==> src/rtl/tres_pkg.sv <==
// Shared types and helpers for the tic-tac-toe game-control stage.
package tres_pkg;

  typedef enum logic [1:0] {
    VACIA = 2'd0,
    JUG_X = 2'd1,
    JUG_O = 2'd2
  } celda_t;

  typedef celda_t [2:0][2:0] tablero_t;

  typedef enum logic [1:0] {
    INICIO,
    ESPERA_MOV,
    EVALUA,
    FIN
  } estado_t;

  typedef struct packed {
    logic [1:0] fila;
    logic [1:0] col;
  } pos_t;

  localparam int NUM_CELDAS = 9;

  // Board with every cell empty.
  function automatic tablero_t tablero_vacio();
    tablero_t t;
    for (int f = 0; f < 3; f++) begin
      for (int c = 0; c < 3; c++) begin
        t[f][c] = VACIA;
      end
    end
    return t;
  endfunction

  // First empty cell in row-major order; scanning backwards leaves the lowest hit.
  function automatic pos_t primera_vacia(input tablero_t t);
    pos_t p;
    p.fila = 2'd0;
    p.col  = 2'd0;
    for (int f = 2; f >= 0; f--) begin
      for (int c = 2; c >= 0; c--) begin
        if (t[f][c] == VACIA) begin
          p.fila = 2'(f);
          p.col  = 2'(c);
        end
      end
    end
    return p;
  endfunction

endpackage

==> src/rtl/temporizador_turno.sv <==
// Per-turn down-counter: load has priority over decrement, expira flags the last cycle.
module temporizador_turno #(
  parameter int TIEMPO_TURNO = 20,
  parameter int TW           = $clog2(TIEMPO_TURNO + 1)
) (
  input  logic          clk,
  input  logic          rst_n,
  input  logic          carga_i,
  input  logic          habilita_i,
  output logic [TW-1:0] cuenta_o,
  output logic          expira_o
);

  logic [TW-1:0] cuenta_q;

  // Reload on a new turn, otherwise count down while enabled and never wrap below zero.
  always_ff @(posedge clk or negedge rst_n) begin
    if (!rst_n) begin
      cuenta_q <= '0;
    end else if (carga_i) begin
      cuenta_q <= TW'(TIEMPO_TURNO);
    end else if (habilita_i && (cuenta_q != '0)) begin
      cuenta_q <= cuenta_q - TW'(1);
    end
  end

  assign cuenta_o = cuenta_q;
  assign expira_o = (cuenta_q == TW'(1));

endmodule

==> src/rtl/tablero_juego.sv <==
// Game-control stage: owns the 3x3 board, alternates X/O, applies turn timeouts
// and ends the game on a line reported by the downstream TresenFila checker.
module tablero_juego
  import tres_pkg::*;
#(
  parameter int  TIEMPO_TURNO = 500_000_000,
  localparam int TW           = $clog2(TIEMPO_TURNO + 1)
) (
  input  logic                  clk,
  input  logic                  rst_n,
  input  logic                  iniciar,
  input  logic                  mov_valido,
  input  logic [1:0]            mov_fila,
  input  logic [1:0]            mov_col,
  input  logic                  ganador,
  output logic [2:0][2:0][1:0]  matriz_juego,
  output logic [1:0]            jugador_actual,
  output logic                  mov_aceptado,
  output logic                  mov_rechazado,
  output logic                  timeout,
  output logic                  fin_juego,
  output logic [1:0]            ganador_id,
  output logic                  empate,
  output logic [TW-1:0]         tiempo_restante
);

  estado_t    estado_q, estado_d;
  tablero_t   tablero_q, tablero_d;
  celda_t     jugador_q, jugador_d;
  logic [3:0] movs_q, movs_d;
  logic       aceptado_q, aceptado_d;
  logic       rechazado_q, rechazado_d;
  logic       timeout_q, timeout_d;
  logic       fin_q, fin_d;
  logic [1:0] ganadorId_q, ganadorId_d;
  logic       empate_q, empate_d;
  logic       cargaTimer, habilitaTimer, expira;
  logic       celdaLibre, movLegal;
  pos_t       autoPos;

  assign celdaLibre = (mov_fila != 2'd3) && (mov_col != 2'd3) &&
                      (tablero_q[mov_fila][mov_col] == VACIA);
  assign movLegal   = (estado_q == ESPERA_MOV) && mov_valido && celdaLibre;
  assign autoPos    = primera_vacia(tablero_q);

  temporizador_turno #(
    .TIEMPO_TURNO(TIEMPO_TURNO),
    .TW          (TW)
  ) u_temporizador (
    .clk       (clk),
    .rst_n     (rst_n),
    .carga_i   (cargaTimer),
    .habilita_i(habilitaTimer),
    .cuenta_o  (tiempo_restante),
    .expira_o  (expira)
  );

  // State register.
  always_ff @(posedge clk or negedge rst_n) begin
    if (!rst_n) estado_q <= INICIO;
    else        estado_q <= estado_d;
  end

  // Next state: a move (player or automatic) always goes through one EVALUA cycle.
  always_comb begin
    estado_d = estado_q;
    case (estado_q)
      INICIO, FIN: if (iniciar) estado_d = ESPERA_MOV;
      ESPERA_MOV:  if (movLegal || expira) estado_d = EVALUA;
      EVALUA:      if (ganador || (movs_q == 4'(NUM_CELDAS))) estado_d = FIN;
                   else estado_d = ESPERA_MOV;
      default:     estado_d = INICIO;
    endcase
  end

  // Datapath and pulse decisions for the current state; a player move beats expiry.
  always_comb begin
    tablero_d     = tablero_q;
    jugador_d     = jugador_q;
    movs_d        = movs_q;
    aceptado_d    = 1'b0;
    rechazado_d   = mov_valido && !movLegal;
    timeout_d     = 1'b0;
    fin_d         = fin_q;
    ganadorId_d   = ganadorId_q;
    empate_d      = empate_q;
    cargaTimer    = 1'b0;
    habilitaTimer = 1'b0;
    case (estado_q)
      INICIO, FIN: begin
        if (iniciar) begin
          tablero_d   = tablero_vacio();
          jugador_d   = JUG_X;
          movs_d      = '0;
          fin_d       = 1'b0;
          ganadorId_d = 2'd0;
          empate_d    = 1'b0;
          cargaTimer  = 1'b1;
        end
      end
      ESPERA_MOV: begin
        habilitaTimer = 1'b1;
        if (movLegal) begin
          tablero_d[mov_fila][mov_col] = jugador_q;
          aceptado_d = 1'b1;
          movs_d     = (movs_q == 4'(NUM_CELDAS)) ? movs_q : movs_q + 4'd1;
        end else if (expira) begin
          tablero_d[autoPos.fila][autoPos.col] = jugador_q;
          timeout_d = 1'b1;
          movs_d    = (movs_q == 4'(NUM_CELDAS)) ? movs_q : movs_q + 4'd1;
        end
      end
      EVALUA: begin
        if (ganador) begin
          fin_d       = 1'b1;
          ganadorId_d = jugador_q;
        end else if (movs_q == 4'(NUM_CELDAS)) begin
          fin_d    = 1'b1;
          empate_d = 1'b1;
        end else begin
          jugador_d  = (jugador_q == JUG_X) ? JUG_O : JUG_X;
          cargaTimer = 1'b1;
        end
      end
      default: ;
    endcase
  end

  // Datapath registers; every output comes straight from one of these.
  always_ff @(posedge clk or negedge rst_n) begin
    if (!rst_n) begin
      tablero_q   <= tablero_vacio();
      jugador_q   <= VACIA;
      movs_q      <= '0;
      aceptado_q  <= 1'b0;
      rechazado_q <= 1'b0;
      timeout_q   <= 1'b0;
      fin_q       <= 1'b0;
      ganadorId_q <= 2'd0;
      empate_q    <= 1'b0;
    end else begin
      tablero_q   <= tablero_d;
      jugador_q   <= jugador_d;
      movs_q      <= movs_d;
      aceptado_q  <= aceptado_d;
      rechazado_q <= rechazado_d;
      timeout_q   <= timeout_d;
      fin_q       <= fin_d;
      ganadorId_q <= ganadorId_d;
      empate_q    <= empate_d;
    end
  end

  assign matriz_juego   = tablero_q;
  assign jugador_actual = jugador_q;
  assign mov_aceptado   = aceptado_q;
  assign mov_rechazado  = rechazado_q;
  assign timeout        = timeout_q;
  assign fin_juego      = fin_q;
  assign ganador_id     = ganadorId_q;
  assign empate         = empate_q;

endmodule

==> config.mk <==
export PLATFORM = ihp-sg13g2
export DESIGN_NAME = tablero_juego
export DESIGN_NICKNAME = d
export VERILOG_FILES = /design/src/rtl/tres_pkg.sv /design/src/rtl/temporizador_turno.sv /design/src/rtl/tablero_juego.sv
export SDC_FILE = /design/constraint.sdc
export NUM_CORES = 1
export LEC_CHECK = 0
export BUFFER_PORTS_ARGS = -buffer_cell sg13g2_buf_2
export CELL_PAD_IN_SITES_DETAIL_PLACEMENT = 1
export CELL_PAD_IN_SITES_GLOBAL_PLACEMENT = 1
export CORE_UTILIZATION = 49
export DETAILED_ROUTE_END_ITERATION = 10
export PLACE_DENSITY_LB_ADDON = 0.2
export SYNTH_ARGS = -nofsm -noshare
export SYNTH_HDL_FRONTEND = slang
export SYNTH_SLANG_ARGS = --single-unit
==> constraint.sdc <==
create_clock -name clk -period 2.65 [get_ports clk]
set_input_delay 0.265 -clock clk [delete_from_list [all_inputs] [get_ports clk]]
set_output_delay 0.265 -clock clk [all_outputs]
set_load 0.02 [all_outputs]
======== Word-level counts from Yosys, hierarchy flattened ========
Cells that the tools add are included.
W data, S select, Z words.
word-level totals
  bits in registers ....................... 62
  bits of input ports ..................... 9
  logic and storage cells ................. 141
operators by class
  $add $sub $neg .......................... 2
  order comparisons ....................... 8
  equality and inequality tests ........... 16
  muxes and demuxes ....................... 61
  reductions and logical operators ........ 35
operators by type and width
  cell                     count
  $mux W29                 2
  $mux W18                 3
  $mux W4                  13
  $bwmux W18               2
  $pmux W18 S2             1
  $eq A29 B1 Y1 const B    1
  $reduce_bool A29 Y1      1
  $sub A29 B1 Y29 const B  1
  $demux W6 S2             2
  $logic_not A2 Y1         11
  $mux W2                  11
  $mux W6                  3
  $ne A2 B2 Y1 const B     7
  $mux W1                  13
  $bmux W6 S2              1
  $lt A2 B3 Y1 const B     4
  $logic_and A1 B1 Y1      10
  $reduce_and A3 Y1        3
  $demux W2 S2             2
  $ge A2 B1 Y1 const B     4
  $pmux W2 S2              2
  $pmux W4 S2              1
  $reduce_and A4 Y1        2
  $ne A3 B3 Y1 const B     2
  other kinds (13)         20

======== Logic depth before layout (Yosys ltp) ========
Gate-level depths: netlist of the first run.
  depth after elaboration ................. 20
  mapped depth ............................ 10
  depth with buffers taken out ............ 8

======== Modules after synthesis ========
From an unflattened synthesis of the first run, not the netlist that was laid out.
second synthesis, totals
  cell total of the unflattened synthesis .. 423
  area, all modules ....................... 6439.0 µm²
modules (own cells, without submodules)
  module              instances  cells an instance  area each (µm²)  sequential area each (µm²)
  tablero_juego       1          245                3523.2           1616.6
  temporizador_turno  1          178                2915.7           1420.7

======== Worst setup path before layout of the first run ========
Ideal clock, no wire load.
  kind .................................... reg-to-reg
  from .................................... register tablero_q, in the netlist matriz_juego[10]
  to ...................................... register tablero_q, in the netlist matriz_juego[9]
  setup time .............................. 0.119 ns
  data arrival time ....................... 1.251 ns
  data required time ...................... 2.531 ns
  setup slack ............................. 1.280 ns
  stages on the path, launching flop included .. 10
  path buffers ............................ 2
  period minus slack after synthesis ...... 1.370 ns
  cells stage by stage .................... dfrbpq_1 -> or2_1 -> mux2_1 -> and3_1 -> or4_1 -> buf_8 -> buf_8 -> mux2_1 -> nor2_1 -> a21o_1
between the ends
  longest elaborated chain between the ends .. 17
ends and longest elaborated chain
  item                                                                RTL line              source
  start, declared                                                     tablero_juego.sv:28   tablero_t tablero_q, tablero_d;
  start signal, assigned                                              tablero_juego.sv:132  tablero_q <= tablero_vacio();
  start signal, assigned                                              tablero_juego.sv:142  tablero_q <= tablero_d;
  $logic_not A2 Y1                                                    tres_pkg.sv:44        if (t[f][c] == VACIA) begin
  $mux W4 (6 in series)                                               tres_pkg.sv:44
  $lt A2 B3 Y1 (not written as such) or $ge A2 B1 Y1 (tied branches)  tablero_juego.sv:108  tablero_d[autoPos.fila][autoPos.col] = jugador_q;
  $logic_and A1 B1 Y1 (not written as such)                           tablero_juego.sv:108
  $mux W2 (not written as such)                                       tablero_juego.sv:108
  $demux W2 S2                                                        tablero_juego.sv:108
  $mux W6 (not written as such)                                       tablero_juego.sv:108
  $demux W6 S2                                                        tablero_juego.sv:108
  $bwmux W18                                                          tablero_juego.sv:108
  $mux W18                                                            tablero_juego.sv:107  end else if (expira) begin
  $mux W18                                                            tablero_juego.sv:103  if (movLegal) begin
  $pmux W18 S2                                                        tablero_juego.sv:89   case (estado_q)
Parallel ways exist; a longest one is shown, timed or not. The select of a mux whose other input is x is not followed.
A chain may end at the register's enable or synchronous reset.

======== Worst setup path after layout of the first run ========
  from .................................... register tablero_q, in the netlist matriz_juego[10]
  to ...................................... register tablero_q, in the netlist matriz_juego[4]
Same word-level chain as after synthesis.

==> results of run 1 <==
==> kinds of logic (layout without fill, tap and decap cells) <==
logic type                after synthesis  count (layout)  share of synthesized area (%)
AOI/OAI and AO/OA                      84              84                          13.65
buffers and inverters                  25             119                          4.634
xor gates and xnor gates                8               8                          1.797
and+or+nand+nor                       208             208                          29.82
DFF                                    62              62                          47.01
muxes                                  11              11                          3.089
==> final timing paths <==
check,startpoint,slack (ps),cells past startpoint,to
max in group asynchronous,rst_n,1900,3,ganador_id[0]
setup / recovery,matriz_juego[10],780,9,matriz_juego[4]
setup reg to reg,matriz_juego[10],780,9,matriz_juego[4]
hold reg to reg,ganador_id[1],290,2,ganador_id[1]
hold / removal,mov_valido,100,2,mov_rechazado
min in group asynchronous,rst_n,190,1,u_temporizador.cuenta_o[0]
==> per-stage QoR <==
step           hold WS (ps)  util [%]  instances
3_3_place_gp          273.2     54.01        473
4_1_cts               84.01     57.11        492
6_report              99.43     57.11        492
2_1_floorplan         308.0         -        398
5_1_grt               77.02     57.11        492
3_5_place_dp          284.4     54.01        473
==> worst max-delay path: cells and delay by family (launching register included) <==
kind	cells	cell delay [ps]
buffers and inverters	2	380
flip-flops	1	190
multiplexers	1	150
AO/OA/AOI/OAI	3	440
AND/OR/NAND/NOR	3	580
==> state kept, by name, summed over array words and instances (netlist names), 2 cells and up <==
name,cells
matriz_juego,18
ganador_id,2
jugador_actual,2
estado_q,2
movs_q,4
u_temporizador.cuenta_o,29
==> synthesized netlist by cell type, types with 7 or more instances <==
cell | instances | area share (%)
dfrbpq_1 | 62 | 47
nor2_1 | 52 | 5.8
nand2_1 | 38 | 4.3
o21ai_1 | 31 | 4.4
a21o_1 | 25 | 4.9
nand3_1 | 21 | 2.9
a21oi_1 | 20 | 2.8
or2_1 | 17 | 2.4
nand2b_1 | 13 | 1.8
mux2_1 | 11 | 3.1
nor3_1 | 11 | 1.5
inv_1 | 10 | 0.84
or3_1 | 9 | 1.8
and2_1 | 7 | 0.98
nor2b_1 | 7 | 0.98
==> per-layer routing <==
metal   GRT usage [%]  up-vias  wire (um)
Metal1              -     1621          -
Metal4        0.08270        0        193
Metal2          23.98     1483       8132
Metal3          12.12       39       5409
Metal5              0        -          0
==> power by group <==
| part | total (W) | switching, W | internal (W) |
|---|---|---|---|
| clock | 0.000713 | 0.000257 | 0.000456 |
| combinational | 0.000811 | 0.000506 | 0.000304 |
| sequential | 0.00153 | 0.0000906 | 0.00144 |
==> final cells by class <==
class,instances,area share (%)
Clock buffer,17,5.297
Clock inverter,2,0.1471
Inverter,11,0.9809
Multi-Input combinational cell,311,42.23
Sequential cell,62,41.05
Timing Repair Buffer,89,10.30
==> key figures, run 1 <==
GRT
  • Initial antenna violation count: 0
  • Total gr overflow: 0
  • Largest net degree at the start of global routing: 17
  • Global Route Usage Sum: 8.699%
  • First-pass GRT wire length: 22,170 um
  • Vias in the first global route: 3,284

Floorplanning
  • Std cell rows: 30
  • Core area: 12,950 sq um
  • Tap cells: 0
  • Overall die height: 149.8 um
  • I/O pin cnt: 65
  • DIE AREA: 22,450 sq um
  • Initial Utilization: 49.87%
  • DIE WIDTH: 149.8 um

Timing
  • Final hold vios: 0
  • RSZ-0062 raised after global routing: false
  • Final setup margin: 777.3 ps
  • Tightest Pin Transition: 400.3 ps
  • # setup viols final: 0
  • Fin Setup TNS: 0 ps
  • Max-fanout violation count: 1
  • Clk_skew: 4.342 ps
  • Post-layout minimum cycle time: 1873 ps
  • Worst slew margin: 84.04%
  • Max Slew Vio Count: 0
  • Max Fclk: 534.0 MHz
  • Tcrit/Tclk final: 70.67%

Layout
  • Layout area overhead: 14.52%
  • Fill cell count: 874
  • Fraction of layout cells with a size suffix above 1: 20.12%
  • Most used cells in the layout excluding fill and tap cells: buf_2, dfrbpq_1, nor2_1
  • Final Cell Area: 7399 sq um
  • Multi-input gate area: 3124 sq um
  • Nets@finish: 501
  • Sequential cell area: 3037 sq um
  • N_diodes: 0
  • Commonest non-fill, non-tap cell in the layout: buf_2

Synth
  • Post-synth top flop: dfrbpq_1
  • Seq/Total Area, Yosys: 47.01%
  • Mapped cell area: 6461 sq um
  • Post-synthesis register bit count: 62
  • Synth Warn #: 1
  • Synthesized instance count: 398
  • Mean Syn Cell Area: 16.23 sq um
  • Unique masters post-synth: 36
  • Syn_nets: 407

Worst setup path
  • Worst endpoint required time: 2870 ps
  • Crit path cell chain: or2_1, mux2_1, and3_1, or4_1, buf_1, a21oi_2, buf_1, o21ai_1, a21o_1
  • Slowest CP cell: or4_1
  • WS Path Type: flip-flop to flip-flop
  • Maximum fanout along the worst path: 7
  • Setup crit start kind: flip-flop
  • CP max stage delay: 300 ps
  • Critical path arrival: 2090 ps
  • CP most frequent cell: buf_1
  • Critical path capture point type: flip-flop

Placement
  • Routability cong.: 0.4939
  • Worst slack at placement: 714.2 ps
  • Number of port buffers: 64
  • Post-DP Area: 6996 sq um
  • Post-DP HPWL: 10,990 um

Clock tree
  • Clock Sink Count: 62
  • Max Root-Sink Buffers: 2
  • CTS Hold Bufs: 0
  • Reg clk slew, reported paths: 30 ps
  • Post-CTS Setup Inserts: 0
  • CTS buffer count: 17
  • CTS root buf: buf_4
  • CTS tree: done
  • Post-CTS sizing: 0
  • Clock insertion delay at the later pin of the skew report: 330 ps
  • CTS H-tree lvls: 4

Power and ir drop
  • Pwr/cell area: 412.5 nW/um^2
  • Leak: 341.8 nW
  • IR drop worst, VDD: 5.769 mV
  • Design Power: 0.003052 W

Flow run
  • MaxCap Viol Count: 0

Route
  • WL/cell: 27.92 um
  • ANT nets after route: 0
  • Vias per Instance: 6.388
  • Total Routed Length: 13,740 um
  • Via Count: 3,143
  • First drt pass iteration count: 6
  • Drt drc: 0
  • Initial DRC count: 219

Outcome
  • Run status: complete, but fails checks
  • Failing checks: fanout limit

Min path
  • Worst hold path type: primary input to flip-flop
(Power assumes the default switching activity.)
==> run 2, diff against run 1 <==
ABC_AREA = 1   (was unset)
CORE_UTILIZATION = 44   (was 49)
clock period = 1.8 ns   (was 2.65 ns; I/O delays follow)
==> key figures, run 2 <==
Layout
  • Nets@finish: 645
  • Fraction of layout cells with a size suffix above 1: 16.82%
  • Most used cells in the layout excluding fill and tap cells: nand2_1, buf_2, dfrbpq_1
  • N_diodes: 0
  • Layout area overhead: 18.48%
  • Final Cell Area: 7934 sq um
  • Max reg flops: 29
  • Commonest non-fill, non-tap cell in the layout: nand2_1

Worst setup path
  • FF-to-FF Start: u_temporizador.cuenta_o[4]
  • Timing endpoint of the critical path: u_temporizador.cuenta_o[3]
  • Maximum fanout along the worst path: 8
  • CP most frequent cell: nor2_2
  • R2R setup slack: 150 ps
  • R2R depth: 14
  • Worst r2r dst: u_temporizador.cuenta_o[3]
  • Crit path from: u_temporizador.cuenta_o[4]
  • Slowest CP cell: dfrbpq_1
  • Setup crit start kind: flip-flop
  • Critical path capture point type: flip-flop
  • Crit path cell chain: inv_1, nand3_1, nor2_2, nand2_2, inv_2, nand2_2, nor2_2, nand2_2, nor2_2, nor2_2, nor2_2, inv_4, buf_1, o21ai_1
  • Worst endpoint required time: 1990 ps
  • CP max stage delay: 200 ps
  • WS Path Type: flip-flop to flip-flop
  • Critical path arrival: 1840 ps

Synth
  • Synthesized instance count: 516
  • Seq/Total Area, Yosys: 45.35%
  • Syn_nets: 525
  • Unique masters post-synth: 25
  • Post-synthesis register bit count: 62
  • Post-synth top flop: dfrbpq_1
  • Mean Syn Cell Area: 12.98 sq um
  • Post-synth top cells: nand2_1, dfrbpq_1, inv_1, nor2_1, nand3_1
  • Count leader, synth: nand2_1
  • Largest area contributor in the synthesized netlist: dfrbpq_1
  • Largest cells by area after synthesis: dfrbpq_1, nand2_1, nand3_1, nor2_1, inv_1
  • Synth Warn #: 1
  • Mapped cell area: 6697 sq um
  • Top cell type's share of synthesized area: 45.35%

Outcome
  • Run status: complete, but fails checks
  • Failing checks: fanout limit

GRT
  • Initial antenna violation count: 0
  • Largest net degree at the start of global routing: 17
  • Vias in the first global route: 3,853
  • Global Route Usage Sum: 8.758%
  • First-pass GRT wire length: 24,800 um
  • Total gr overflow: 0

Floorplanning
  • Initial Utilization: 45.06%
  • Std cell rows: 32
  • Core area: 14,860 sq um
  • Overall die height: 158.4 um
  • I/O pin cnt: 65
  • Tap cells: 0
  • DIE AREA: 25,080 sq um
  • DIE WIDTH: 158.4 um

Min path
  • Hold Path Cell Cnt: 3
  • Worst hold path type: primary input to flip-flop

Clock tree
  • Clock insertion delay at the later pin of the skew report: 340 ps
  • CTS H-tree lvls: 4
  • Max Root-Sink Buffers: 2
  • CTS tree: done
  • Clock Sink Count: 62
  • CTS buffer count: 17
  • Reg clk slew, reported paths: 30 ps
  • CTS root buf: buf_4

Route
  • First drt pass iteration count: 4
  • Total Routed Length: 15,270 um
  • Initial DRC count: 214
  • Wire length on Metal4: 319 um
  • WL Metal2: 8932 um
  • ANT nets after route: 0
  • WL/cell: 24.01 um
  • Drt drc: 0
  • Via Count: 3,649
  • Metal3 wire length: 6016 um
  • Vias per Instance: 5.737

Placement
  • Worst slack at placement: 64.39 ps
  • Routability cong.: 0.4913
  • Post-DP HPWL: 12,210 um
  • Number of port buffers: 64
  • Post-DP Area: 7464 sq um

Timing
  • Final hold vios: 0
  • Max-fanout violation count: 1
  • Post-layout minimum cycle time: 1645 ps
  • Max Fclk: 607.8 MHz
  • Final setup margin: 154.8 ps
  • Worst slew margin: 89.28%
  • Clk_skew: 5.866 ps
  • Tcrit/Tclk final: 91.40%
  • # setup viols final: 0
  • Tightest Pin Transition: 268.8 ps
  • Max Slew Vio Count: 0

Power and ir drop
  • Design Power: 0.005946 W
  • Pwr/cell area: 749.4 nW/um^2
  • Leak: 399.5 nW
  • IR drop worst, VDD: 28.17 mV

Flow run
  • MaxCap Viol Count: 0
## run 2: changes by cell type after synthesis, sizes merged, moves of 9 or more
cell / before / now
nand2: 39 / 169
inv: 11 / 57
mux2: 11 / 1
or2: 17 / 1
a21o: 25 / 0
or3: 9 / 0
nor4: 9 / 0
nand3: 21 / 44
## run 2: cells by family (layout without fill, tap and decap cells)
kind of cell              Yosys count  in the layout  synth area share [%]
and+or+nand+nor                   322            322                 38.39
buffers and inverters              68            188                 6.773
DFF                                62             62                 45.35
AOI/OAI and AO/OA                  55             55                 7.477
xor gates and xnor gates            8              8                 1.734
muxes                               1              1                0.2709
## run 2: worst min-delay path by stage
| stage | from | endpoint | slack [ps] |
|---|---|---|---|
| 2_1_floorplan | mov_valido | mov_rechazado | 270 |
| 3_3_place_gp | matriz_juego[17] | matriz_juego[17] | 290 |
| 3_5_place_dp | fin_juego | fin_juego | 290 |
| 4_1_cts | ganador | fin_juego | 50 |
| 5_1_grt | ganador | fin_juego | 50 |
| 6_report | ganador | fin_juego | 70 |
## run 2: metrics by stage
| stage | TNS (ps) | hold slack (ps) | std cells | util (%) |
|---|---|---|---|---|
| 5_1_grt | -12.49 | 48.86 | 636 | 53.38 |
| 3_3_place_gp | 0 | 287.9 | 611 | 50.22 |
| 3_5_place_dp | 0 | 293.3 | 611 | 50.22 |
| 4_1_cts | 0 | 50.95 | 631 | 53.04 |
| 6_report | 0 | 67.38 | 636 | 53.38 |
| 2_1_floorplan | 0 | 270.1 | 516 | - |
## run 2: what timing repair did
action / in CTS / in global routing
setup buffers: 0 / 5
hold buffers: 1 / 0
endpoints found under the setup margin: 0 / 44
gates resized for setup: 0 / 3
hold endpoints to repair: 1 / 0
## run 2: area by class of cell
type	count	area, sq um
Sequential cell	62	3037
Timing Repair Buffer	112	952.6
Clock buffer	17	391.9
Clock inverter	2	10.89
Fill cell	1124	6929
Multi-Input combinational cell	386	3221
Inverter	57	321.1
## run 2: worst max-delay path, delay by kind of cell (launching register included)
kind,cells,cell delay [ps]
AND/OR/NAND/NOR,9,860
buffers and inverters,4,310
flip-flops,1,200
AO/OA/AOI/OAI,1,130
## run 2: power breakdown
| part | total [W] | switching [W] | internal, W |
|---|---|---|---|
| Clock | 0.00108 | 0.000408 | 0.000672 |
| Combinational | 0.00225 | 0.00148 | 0.000775 |
| Sequential | 0.00261 | 0.000197 | 0.00241 |
| Total | 0.00595 | 0.00208 | 0.00386 |
## run 2: routing by layer
layer   part of all wire (%)  global-route usage (%)
Metal5                     0                       0
Metal4                   2.1                 0.07330
Metal2                    59                   24.01
Metal3                    39                   12.29
